File: src/rtl/cpu_types_pkg.sv
// Shared CPU datapath types: bus word, RAM handshake states and the
// memory-arbiter state encoding, plus the arbiter's request-selection rule.
package cpu_types_pkg;

    localparam int WORD_W = 32;

    typedef logic [WORD_W-1:0] word_t;

    // Handshake state reported by the RAM model
    typedef enum logic [1:0] {
        FREE   = 2'd0,
        BUSY   = 2'd1,
        ACCESS = 2'd2,
        ERROR  = 2'd3
    } ramstate_t;

    // Memory arbiter FSM states
    typedef enum logic [2:0] {
        IDLE   = 3'd0,
        DACC   = 3'd1,
        IACC   = 3'd2,
        RESP_I = 3'd3,
        RESP_D = 3'd4
    } arb_state_t;

    // Picks the next access from IDLE. Data normally wins, but right after a
    // data response a waiting fetch goes first so fetch can never starve.
    function automatic arb_state_t idle_select(input logic d_req,
                                               input logic i_req,
                                               input logic last_was_d);
        arb_state_t sel;
        if (d_req && !(i_req && last_was_d)) begin
            sel = DACC;
        end else if (i_req) begin
            sel = IACC;
        end else begin
            sel = IDLE;
        end
        return sel;
    endfunction

endpackage

File: src/rtl/mem_arbiter_sat_counter.sv
// Saturating up-counter: counts inc pulses and sticks at all-ones.
module sat_counter #(
    parameter int W = 16
) (
    input  logic         CLK,
    input  logic         nRST,
    input  logic         inc,
    output logic [W-1:0] count
);

    logic [W-1:0] count_q;
    logic [W-1:0] count_d;

    // Next count: step on inc unless already at the all-ones ceiling
    always_comb begin
        count_d = count_q;
        if (inc && (count_q != {W{1'b1}})) begin
            count_d = count_q + W'(1);
        end else begin
            count_d = count_q;
        end
    end

    // Count register, cleared by the asynchronous reset
    always_ff @(posedge CLK or negedge nRST) begin
        if (!nRST) begin
            count_q <= '0;
        end else begin
            count_q <= count_d;
        end
    end

    assign count = count_q;

endmodule

File: src/rtl/mem_arbiter.sv
// Memory arbiter: shares one single-ported RAM between instruction fetch
// and data accesses, returns load data and raises the ihit/dhit strobes
// that advance the pipeline. Data has priority; after a data response a
// pending fetch is served first. Stalled accesses time out into a sticky
// error flag and the requester simply retries.
module mem_arbiter
    import cpu_types_pkg::*;
#(
    parameter int TIMEOUT = 16,
    parameter int CNT_W   = 16
) (
    input  logic             CLK,
    input  logic             nRST,
    input  logic             iREN,
    input  logic [31:0]      iaddr,
    input  logic             dREN,
    input  logic             dWEN,
    input  logic [31:0]      daddr,
    input  logic [31:0]      dstore,
    output logic             ihit,
    output logic             dhit,
    output logic [31:0]      iload,
    output logic [31:0]      dload,
    output logic             ramREN,
    output logic             ramWEN,
    output logic [31:0]      ramaddr,
    output logic [31:0]      ramstore,
    input  logic [31:0]      ramload,
    input  logic [1:0]       ramstate,
    output logic             mem_err,
    output logic [CNT_W-1:0] ihit_cnt,
    output logic [CNT_W-1:0] dhit_cnt
);

    // Wait counter is wide enough to hold TIMEOUT itself
    localparam int WAIT_W = (TIMEOUT < 2) ? 1 : $clog2(TIMEOUT + 1);
    localparam logic [WAIT_W-1:0] TIMEOUT_C = WAIT_W'(TIMEOUT);

    arb_state_t        state_q,      state_d;
    logic [WAIT_W-1:0] wait_q,       wait_d;
    logic              last_was_d_q, last_was_d_d;
    logic              mem_err_q,    mem_err_d;
    logic              ihit_q,       ihit_d;
    logic              dhit_q,       dhit_d;
    word_t             iload_q,      iload_d;
    word_t             dload_q,      dload_d;

    ramstate_t         ram_st_s;
    logic [WAIT_W-1:0] wait_inc_s;
    logic              d_req_s;
    logic              d_read_s;
    logic              ram_ren_s;
    logic              ram_wen_s;
    word_t             ram_addr_s;
    word_t             ram_store_s;

    assign ram_st_s   = ramstate_t'(ramstate);
    assign wait_inc_s = wait_q + WAIT_W'(1);
    assign d_req_s    = dREN | dWEN;
    // A write wins when both data enables are up, so only pure reads load
    assign d_read_s   = dREN & ~dWEN;

    // State, wait counter, flags, load buffers and hit strobes
    always_ff @(posedge CLK or negedge nRST) begin
        if (!nRST) begin
            state_q      <= IDLE;
            wait_q       <= '0;
            last_was_d_q <= 1'b0;
            mem_err_q    <= 1'b0;
            ihit_q       <= 1'b0;
            dhit_q       <= 1'b0;
            iload_q      <= 32'h0000_0000;
            dload_q      <= 32'h0000_0000;
        end else begin
            state_q      <= state_d;
            wait_q       <= wait_d;
            last_was_d_q <= last_was_d_d;
            mem_err_q    <= mem_err_d;
            ihit_q       <= ihit_d;
            dhit_q       <= dhit_d;
            iload_q      <= iload_d;
            dload_q      <= dload_d;
        end
    end

    // Next state: request selection, completion, abort and timeout handling
    always_comb begin
        state_d      = state_q;
        wait_d       = wait_q;
        last_was_d_d = last_was_d_q;
        mem_err_d    = mem_err_q;
        iload_d      = iload_q;
        dload_d      = dload_q;
        case (state_q)
            IDLE: begin
                // Counter starts from zero on every entry into an access
                wait_d  = '0;
                state_d = idle_select(d_req_s, iREN, last_was_d_q);
            end
            DACC: begin
                if (!d_req_s) begin
                    state_d = IDLE;
                end else if (ram_st_s == ACCESS) begin
                    if (d_read_s) begin
                        dload_d = ramload;
                    end else begin
                        dload_d = dload_q;
                    end
                    state_d = RESP_D;
                end else if ((ram_st_s == ERROR) || (wait_inc_s == TIMEOUT_C)) begin
                    mem_err_d = 1'b1;
                    state_d   = IDLE;
                end else begin
                    wait_d = wait_inc_s;
                end
            end
            IACC: begin
                if (!iREN) begin
                    state_d = IDLE;
                end else if (ram_st_s == ACCESS) begin
                    iload_d = ramload;
                    state_d = RESP_I;
                end else if ((ram_st_s == ERROR) || (wait_inc_s == TIMEOUT_C)) begin
                    mem_err_d = 1'b1;
                    state_d   = IDLE;
                end else begin
                    wait_d = wait_inc_s;
                end
            end
            RESP_I: begin
                last_was_d_d = 1'b0;
                state_d      = IDLE;
            end
            RESP_D: begin
                last_was_d_d = 1'b1;
                state_d      = IDLE;
            end
            default: begin
                state_d = IDLE;
            end
        endcase
    end

    // Hit strobes are registered: high exactly while the FSM sits in RESP_x
    always_comb begin
        ihit_d = (state_d == RESP_I);
        dhit_d = (state_d == RESP_D);
    end

    // RAM drive: only the active access presents address/enables, else all 0
    always_comb begin
        ram_ren_s   = 1'b0;
        ram_wen_s   = 1'b0;
        ram_addr_s  = 32'h0000_0000;
        ram_store_s = 32'h0000_0000;
        case (state_q)
            DACC: begin
                ram_addr_s  = daddr;
                ram_store_s = dstore;
                ram_wen_s   = dWEN;
                ram_ren_s   = d_read_s;
            end
            IACC: begin
                ram_addr_s = iaddr;
                ram_ren_s  = 1'b1;
            end
            default: begin
                ram_ren_s = 1'b0;
            end
        endcase
    end

    assign ramREN   = ram_ren_s;
    assign ramWEN   = ram_wen_s;
    assign ramaddr  = ram_addr_s;
    assign ramstore = ram_store_s;
    assign ihit     = ihit_q;
    assign dhit     = dhit_q;
    assign iload    = iload_q;
    assign dload    = dload_q;
    assign mem_err  = mem_err_q;

    sat_counter #(.W(CNT_W)) u_ihit_cnt (
        .CLK   (CLK),
        .nRST  (nRST),
        .inc   (ihit_q),
        .count (ihit_cnt)
    );

    sat_counter #(.W(CNT_W)) u_dhit_cnt (
        .CLK   (CLK),
        .nRST  (nRST),
        .inc   (dhit_q),
        .count (dhit_cnt)
    );

endmodule

File: config.mk
export PLATFORM = asap7
export DESIGN_NAME = mem_arbiter
export DESIGN_NICKNAME = d
export VERILOG_FILES = /design/src/rtl/cpu_types_pkg.sv /design/src/rtl/mem_arbiter_sat_counter.sv /design/src/rtl/mem_arbiter.sv
export SDC_FILE = /design/constraint.sdc
export NUM_CORES = 1
export LEC_CHECK = 0
export BUFFER_PORTS_ARGS = -buffer_cell BUFx4_ASAP7_75t_R
export CORE_MARGIN = 1
export CORE_UTILIZATION = 44
export CORNER = TC
export DETAILED_ROUTE_END_ITERATION = 16
export PLACE_DENSITY_LB_ADDON = 0.05
export RECOVER_POWER = 25
export SLEW_MARGIN = 0
export SYNTH_ARGS = -nofsm -noshare
export SYNTH_HDL_FRONTEND = slang
export SYNTH_HIERARCHICAL = 1
export SYNTH_MINIMUM_KEEP_SIZE = 0
export SYNTH_SLANG_ARGS = --single-unit
export TNS_END_PERCENT = 1
File: constraint.sdc
# times in ps, capacitances in fF
create_clock -name CLK -period 285 [get_ports CLK]
set_clock_uncertainty 20 [all_clocks]
set_input_delay 57 -clock CLK [delete_from_list [all_inputs] [get_ports CLK]]
set_output_delay 57 -clock CLK [all_outputs]
set_load 1 [all_outputs]
==> results of run 1 <==
[cells in the final DEF, fill, tap and decap left out, drive strengths merged, types with 32 or more instances in the layout]
cell	Yosys	layout
AND2	70	70
AO21	41	41
AO22	32	32
BUF	30	405
DFFASRHQN	107	107
INV	111	114
OA21	46	46
OR3	51	51
TIEHI	3	107
[cells in the mapped netlist, drive strengths merged]
cell type	number	area, sq um
AND2	70	6.12
AND3	4	0.350
AND4	1	0.102
AO21	41	4.02
AO22	32	4.20
AO31	1	0.233
AO32	2	0.233
AOI21	2	0.233
BUF	30	2.73
DFFASRHQN	107	40.6
INV	111	4.88
NAND2	9	0.846
NOR2	7	0.612
NOR3	6	0.962
OA21	46	4.69
OA211	1	0.117
OA22	1	0.146
OA221	4	0.933
OAI21	12	1.40
OAI22	4	0.583
OR2	2	0.175
OR3	51	4.46
OR4	18	1.84
OR5	3	0.365
TIEHI	3	0.131
XNOR2	18	3.00
[final timing paths]
kind	start	to	slack, ps	depth (start not counted)
worst max-delay path	state_q[1]	ramaddr[30]	-71	6
worst min-delay path	ramload[0]	iload[0]	10	3
max in group asynchronous	nRST	mem_err	28	4
min in group asynchronous	nRST	u_ihit_cnt/count[5]	120	4
worst max register to register	state_q[1]	iload[19]	-18	7
worst min register to register	mem_err	mem_err	35	1
[through the flow]
step | TNS (ps) | total power, mW | std cells | worst slack (ps)
after floorplan | -178 | 1.26 | 690 | -5.37
after global placement | -147 | 1.79 | 1112 | -5.44
after detailed placement | -513 | 1.81 | 1112 | -11.8
after CTS | -5140 | 2.12 | 1170 | -72.7
after global routing | -6314 | 2.21 | 1171 | -83.4
final | -4988 | 2.13 | 1171 | -70.8
[cells by family (layout without fill, tap and decap cells)]
logic type	after synthesis	count (layout)	synth area share, %
AOI/OAI and AO/OA	146	146	20.0
DFF	107	107	48.3
xor gates and xnor gates	18	18	3.58
other	3	107	0.156
buffers and inverters	141	522	9.07
and+or+nand+nor	171	171	18.9
[timing repair]
item                                    CTS  global route
endpoints found under the hold margin    38             4
gates cloned                              5             0
setup buffers                             5             0
endpoints found under the setup margin  133           155
gates resized for setup                  47            38
hold buffers                             32             1
pin swaps                                 9            30
[power by group]
group	switching (mW)	internal (mW)	total (mW)
Clock	0.164	0.0768	0.241
Combinational	0.486	0.780	1.27
Sequential	0.0492	0.576	0.626
[critical path: cells and delay by family (launching register included)]
| kind | cells | cell delay, ps |
|---|---|---|
| buf+inv | 4 | 83 |
| flops | 1 | 69 |
| compound gates | 1 | 24 |
| simple gates | 1 | 32 |
[registers in the layout, summed over array words and instances (netlist names)]
signal / cells
dload: 32
iload: 32
u_dhit_cnt/count: 16
u_ihit_cnt/count: 16
wait_q: 5
state_q: 2
dhit: 1
ihit: 1
last_was_d_q: 1
mem_err: 1
[per-layer routing]
metal / vias up / global-route usage, % / wire length (microns)
M7: - / 0 / 0
M1: 2766 / - / -
M6: 0 / 0 / 0
M2: 4012 / 26.3 / 852
M4: 207 / 6.76 / 369
M3: 596 / 23.5 / 1130
M5: 0 / 4.44 / 193
[cell type report]
class,count,area [sq um],area share (%)
timing repair buffer,395,40.1,30.4
tie,107,4.68,3.55
inverter,111,5.13,3.90
multi-input combinational,335,36.1,27.4
clock inverter,6,1.28,0.974
tap,100,2.92,2.21
clock buffer,10,0.991,0.753
sequential,107,40.6,30.8
==> impl_metrics.yaml, run 1 <==
detailed_routing:
  wl_microns: 2550
  vias_per_cell: 6.47
  drc: 0
  final_antenna_net_count: 0
  first_pass_iters: 4
  wl_per_cell_microns: 2.18
  vias: 7581
  drtIter0Drc: 193
final_layout:
  drive_gt1_share_pct: 57.0
  layout.nets: 1201
  synthToLayoutAreaGrowth_pct: 56.9
  fillers: 968
  post-route-util_pct: 70.9
  antenna_cells: 0
  stdcell_area_sq_um: 132
grt:
  overflow: 0
  grtUsageTotal_pct: 12.3
  grt_pass1_wl_microns: 3880
  grt_max_degree: 108
  grt_pass1_vias: 7360
setup_path:
  cpPeakStageDelay_ps: 69
  crit_type: "reg -> out"
  cp.arrival_ps: 279
  cp-end-kind: "output pin"
  path_cells: "BUFx3 -> INVx2 -> AND3x4 -> BUFx6f -> AO22x1 -> BUFx4"
  cp_slowest_cell: "DFFASRHQNx1"
  startpoint_type: "register"
  required_ps: 208
  crit_fanout: 8
timing:
  finalHoldWorstSlack_ps: 9.60
  rsz0062_at_grt: "true"
  period_minus_slack_ps: 356
  finalWorstSetupSlack_ps: -70.8
  hold_viol: 0
  slew_headroom_pct: -52.0
  finalSetupViolations: 131
  worst_pin_slew_ps: 486
  fmax_mhz: 2810
  maxSlewViolCount: 108
  period_share_pct: 125
clock_network:
  cts_made_buffers: 9
  numClockSinks: 107
  htree_levels: 3
  clk_latency_ps: 69
  cts_tree: "built"
  clockRootBuffer: "BUFx4"
  cts_buffer_depth: 2
  cts.reportedPaths.clkPinSlew_ps: 32
logic_synthesis:
  ys_seq_area_share_pct: 48.3
  syn_inst: 586
  ys_ff_latch: 107
  yosys_warnings: 34
  synth.avg_cell_area_sq_um: 0.143
  synth_area_sq_um: 83.9
  yosysUniqueCellTypes: 33
job:
  max-cap-violations: 1
floorplanning:
  row_count: 50
  dieHeight_microns: 15.8
  initial_core_util_pct: 45.2
  coreArea_sq_um: 186
  die_x_microns: 15.8
  dieArea_sq_um: 250
  ios: 300
power_and_ir_drop:
  leakage_nw: 120
  ir_drop_v: 0.00494
  power.density_nw_per_um2: 16200
placed_design:
  gp_congestion: 0.825
  port_buffers: 299
  place_area_sq_um: 124
  dp_hpwl_microns: 2020
status:
  violations: "capacitance limit, slew limit, setup timing"
  outcome: "complete, but fails checks"
worst_hold_path:
  hold_class: "in -> reg"
(Power assumes the default switching activity.)
==> run 2: changes to the inputs <==
BUFFER_PORTS_ARGS = default   (was -buffer_cell BUFx4_ASAP7_75t_R)
CORE_UTILIZATION = 45   (was 44)
DONT_BUFFER_PORTS = 1   (was default)
==> run 2 against run 1 <==
The flow still finishes with violations (capacitance limit, slew limit, setup timing). Largest power group unchanged. Final cell count decreased by 22%. Critical path type unchanged. Hold slack got worse by 4.3 ps. Setup slack improved by 13 ps.
==> impl_metrics.yaml, run 2 (synthesis gave the netlist of run 1 again) <==
setup_path:
  cp-end-kind: "output pin"
  ff2ff_setup_slack_ps: -10
  cp_slowest_cell: "DFFASRHQNx1"
  cp_num_buf_inv: 2
  crit_fanout: 7
  required_ps: 208
  path_cells: "BUFx3 -> AND3x4 -> BUFx6f -> AO22x2"
  cpPeakStageDelay_ps: 73
  startpoint_type: "register"
  cp.arrival_ps: 265
  crit_type: "reg -> out"
  critPathTopFamily: "flip-flops"
clock_network:
  cts_buffer_depth: 2
  htree_levels: 3
  cts.reportedPaths.clkPinSlew_ps: 31
  clockRootBuffer: "BUFx4"
  clk_latency_ps: 67
  cts_tree: "built"
  numClockSinks: 107
  cts_made_buffers: 9
timing:
  finalWorstSetupSlack_ps: -57.4
  period_minus_slack_ps: 342
  finalHoldWorstSlack_ps: 5.29
  fmax_mhz: 2920
  rsz0062_at_grt: "true"
  slew_headroom_pct: -49.4
  period_share_pct: 120
  hold_viol: 0
  maxSlewViolCount: 108
  finalSetupViolations: 124
  worst_pin_slew_ps: 478
  fin_tns_setup_ps: -3410
final_layout:
  area.sequential_sq_um: 40.6
  fillers: 988
  multi_input_area_sq_um: 36.4
  stdcell_count: 918
  final_common_cell: "INVx1"
  synthToLayoutAreaGrowth_pct: 24.0
  drive_gt1_share_pct: 44.3
  mostFrequentLayoutCells: "INVx1 (108), DFFASRHQNx1 (107), TIEHIx1 (107), BUFx2 (77), AND2x2 (69)"
  antenna_cells: 0
  layout.nets: 948
floorplanning:
  dieArea_sq_um: 245
  die_x_microns: 15.7
  ios: 300
  initial_core_util_pct: 45.7
  row_count: 50
  dieHeight_microns: 15.7
  coreArea_sq_um: 184
power_and_ir_drop:
  ir_drop_v: 0.00409
  leakage_nw: 79.4
  power.density_nw_per_um2: 16600
detailed_routing:
  wl_per_cell_microns: 2.45
  wl_microns: 2250
  vias: 6431
  drc: 0
  drtIter0Drc: 101
  vias_per_cell: 7.01
  final_antenna_net_count: 0
  first_pass_iters: 4
placed_design:
  gp_congestion: 0.623
  dp_hpwl_microns: 1690
  dp_cells: 814
  port_buffers: 0
grt:
  grt_max_degree: 108
  grt_pass1_vias: 6073
  grt_pass1_wl_microns: 3320
  overflow: 0
  grtUsageTotal_pct: 10.7
status:
  outcome: "complete, but fails checks"
  violations: "capacitance limit, slew limit, setup timing"
worst_hold_path:
  hold_class: "in -> reg"
job:
  max-cap-violations: 1
-- run 2: stage by stage --
| stage | area, sq um | setup slack (ps) | power, mW | util (%) |
|---|---|---|---|---|
| 2_1_floorplan | 88.7 | -5.37 | 1.26 | - |
| 3_3_place_gp | 94.0 | 5.76 | 1.38 | 51.1 |
| 3_5_place_dp | 94.0 | 2.23 | 1.38 | 51.1 |
| 4_1_cts | 104 | -59.7 | 1.74 | 56.4 |
| 5_1_grt | 104 | -67.3 | 1.79 | 56.7 |
| 6_report | 104 | -57.4 | 1.73 | 56.7 |
-- run 2: final timing paths --
path                                             to        from  cells past startpoint
worst max-delay path                     ramaddr[3]        dhit                      4
min in group asynchronous       u_ihit_cnt/count[0]        nRST                      3
worst min-delay path                       iload[1]  ramload[1]                      3
worst max register to register            wait_q[1]  state_q[1]                      7
worst min register to register              mem_err     mem_err                      1
max in group asynchronous                state_q[1]        nRST                      3
-- run 2: timing repair --
| item | in CTS | in global routing |
|---|---|---|
| setup buffers | 8 | 1 |
| gates cloned | 4 | 0 |
| endpoints found under the hold margin | 175 | 10 |
| endpoints found under the setup margin | 73 | 142 |
| hold buffers | 71 | 5 |
| pin swaps | 39 | 16 |
-- run 2: report_power, final --
| group | internal [mW] | total (mW) | switching [mW] |
|---|---|---|---|
| sequential | 0.577 | 0.626 | 0.0496 |
| combinational | 0.432 | 0.845 | 0.413 |
| clock | 0.107 | 0.260 | 0.154 |
-- run 2: cell type report --
class | instances | share of cell area [%]
clock buffers | 13 | 1.48
clock inverters | 3 | 0.532
inverters | 111 | 4.75
multi-input cells | 335 | 34.9
flip-flops and latches | 107 | 39.0
well taps | 100 | 2.80
tie cells | 107 | 4.50
repair buffers | 142 | 12.0
-- run 2: routing by layer --
metal / track usage, % / vias up / routed length (microns)
M1: - / 2258 / -
M2: 23.0 / 3429 / 770
M3: 19.6 / 528 / 967
M4: 7.25 / 214 / 337
M5: 3.53 / 2 / 169
M6: 0 / 0 / 1
M7: 0 / - / 0
-- run 2: worst reg2reg max path, delay by kind of cell, from the launching register on --
family,cells,stage delay [ps]
flops,1,73
compound gates,4,116
buf+inv,3,71
==> run 3: changes to the inputs <==
CORE_UTILIZATION = 30   (was 45)
SKIP_LAST_GASP = 1   (was default)
==> run 3 against run 2 <==
First-iteration DRC count fell by 8.9%. Sequential cell count stayed put. The run ends with slew limit, setup timing unresolved. Sequential share of layout area shrank 0.45 points. Fmax about the same.
==> impl_metrics.yaml, run 3 (synthesis gave the netlist of run 1 again) <==
timing:
  slew_headroom_pct: -38.4
  worst_pin_slew_ps: 443
  fmax_mhz: 2920
  maxSlewViolCount: 96
  hold_viol: 0
  period_share_pct: 120
  finalHoldWorstSlack_ps: 3.59
  finalWorstSetupSlack_ps: -57.2
  rsz0062_at_grt: "true"
  finalSetupViolations: 131
  period_minus_slack_ps: 342
floorplanning:
  row_count: 61
  die_x_microns: 18.7
  dieArea_sq_um: 351
  coreArea_sq_um: 275
  initial_core_util_pct: 30.5
  dieHeight_microns: 18.7
  ios: 300
power_and_ir_drop:
  power.density_nw_per_um2: 16300
  p_int_mw: 1.09
  ir_drop_v: 0.00746
  p_comb_share_pct: 49.5
  seq_power_share_pct: 36.4
  pwr-share-clk_pct: 14.1
  leakage_nw: 79.1
  swShare_pct: 36.3
  p_switching_mw: 0.622
grt:
  groute.layer.m2.usage_pct: 17.2
  grt_pass1_vias: 6099
  grt_util_m4_pct: 4.79
  overflow: 0
  grtUsageTotal_pct: 8.14
  grt_pass1_wl_microns: 3510
  grt.busiest_layer: "M2"
  grt_max_degree: 96
  m3_usage_pct: 15.2
detailed_routing:
  vias_per_cell: 6.84
  wl_per_cell_microns: 2.58
  first_pass_iters: 3
  final_antenna_net_count: 0
  drc: 0
  drtIter0Drc: 92
  wl_microns: 2470
  vias: 6537
placed_design:
  dp_hpwl_microns: 1750
  port_buffers: 0
  gp_congestion: 0.579
  place_ws_ps: -9.26
  dp_cells: 835
clock_network:
  cts_made_buffers: 9
  cts.reportedPaths.clkPinSlew_ps: 32
  clockRootBuffer: "BUFx4"
  cts_buffer_depth: 2
  htree_levels: 3
  numClockSinks: 107
  cts_tree: "built"
  clk_latency_ps: 70
status:
  outcome: "complete, but fails checks"
  violations: "slew limit, setup timing"
final_layout:
  synthToLayoutAreaGrowth_pct: 25.4
  mostFrequentLayoutCells: "INVx1 (108), DFFASRHQNx1 (107), TIEHIx1 (107), BUFx2 (87), AND2x2 (70)"
  antenna_cells: 0
  stdcell_count: 956
  final_common_cell: "INVx1"
  layout.nets: 965
  drive_gt1_share_pct: 43.0
job:
  max-cap-violations: 0
setup_path:
  startpoint_type: "register"
  cp.arrival_ps: 265
  cp-end-kind: "output pin"
  crit_type: "reg -> out"
  crit_fanout: 31
  required_ps: 208
worst_hold_path:
  hold_class: "in -> reg"
-- run 3: repair_timing --
| item | CTS | global route |
|---|---|---|
| setup buffers | 16 | 0 |
| pin swaps | 9 | 0 |
| hold buffers | 75 | 12 |
| endpoints found under the hold margin | 175 | 12 |
| gates cloned | 4 | 0 |
| endpoints found under the setup margin | 88 | 149 |
-- run 3: worst max-delay path, stage by stage (launching register included) --
cell	delay (ps)
DFFASRHQNx1	66
BUFx3	26
NAND2x2	17
NOR2x2	21
BUFx12f	26
AO22x1	34
-- run 3: area by class of cell --
type	instances	area (sq um)
Timing Repair Buffer	159	13.7
Sequential cell	107	40.6
Clock inverter	5	0.758
Inverter	111	4.93
Clock buffer	10	1.09
Tie cell	107	4.68
Fill cell	1385	170
Tap cell	122	3.56
Multi-Input combinational cell	335	36.0
-- run 3: final timing paths --
| path | depth (start not counted) | start | slack, ps | to |
|---|---|---|---|---|
| worst max-delay path | 5 | dhit | -57 | ramaddr[15] |
| worst min-delay path | 3 | ramload[1] | 4 | iload[1] |
| worst max register to register | 7 | dhit | -15 | iload[13] |
| worst min register to register | 1 | mem_err | 37 | mem_err |
| max in group asynchronous | 4 | nRST | 6 | u_dhit_cnt/count[1] |
| min in group asynchronous | 3 | nRST | 87 | u_dhit_cnt/count[12] |
-- run 3: routing by layer --
| metal | vias up | routed length [microns] |
|---|---|---|
| M1 | 2291 | - |
| M2 | 3504 | 859 |
| M3 | 515 | 1050 |
| M4 | 227 | 319 |
| M5 | 0 | 234 |
| M6 | 0 | 0 |
| M7 | - | 0 |
-- run 3: through the flow --
step                total power [mW]  setup TNS [ps]  cell area [sq um]  util, %
floorplan                       1.26            -178               88.7        -
global placement                1.37            -189               94.6     34.4
detailed placement              1.37            -244               94.6     34.4
CTS                             1.72           -4318                105     38.0
global route                    1.78           -5821                105     38.3
finish                          1.71           -4021                105     38.3
-- run 3: power by group through the flow --
| stage | Clock [mW] | Combinational [mW] | Sequential [mW] |
|---|---|---|---|
| 2_1_floorplan | 0 | 0.619 | 0.640 |
| 3_3_place_gp | 0 | 0.732 | 0.641 |
| 3_5_place_dp | 0 | 0.732 | 0.641 |
| 4_1_cts | 0.251 | 0.851 | 0.623 |
| 5_1_grt | 0.261 | 0.890 | 0.629 |
| 6_report | 0.241 | 0.847 | 0.623 |
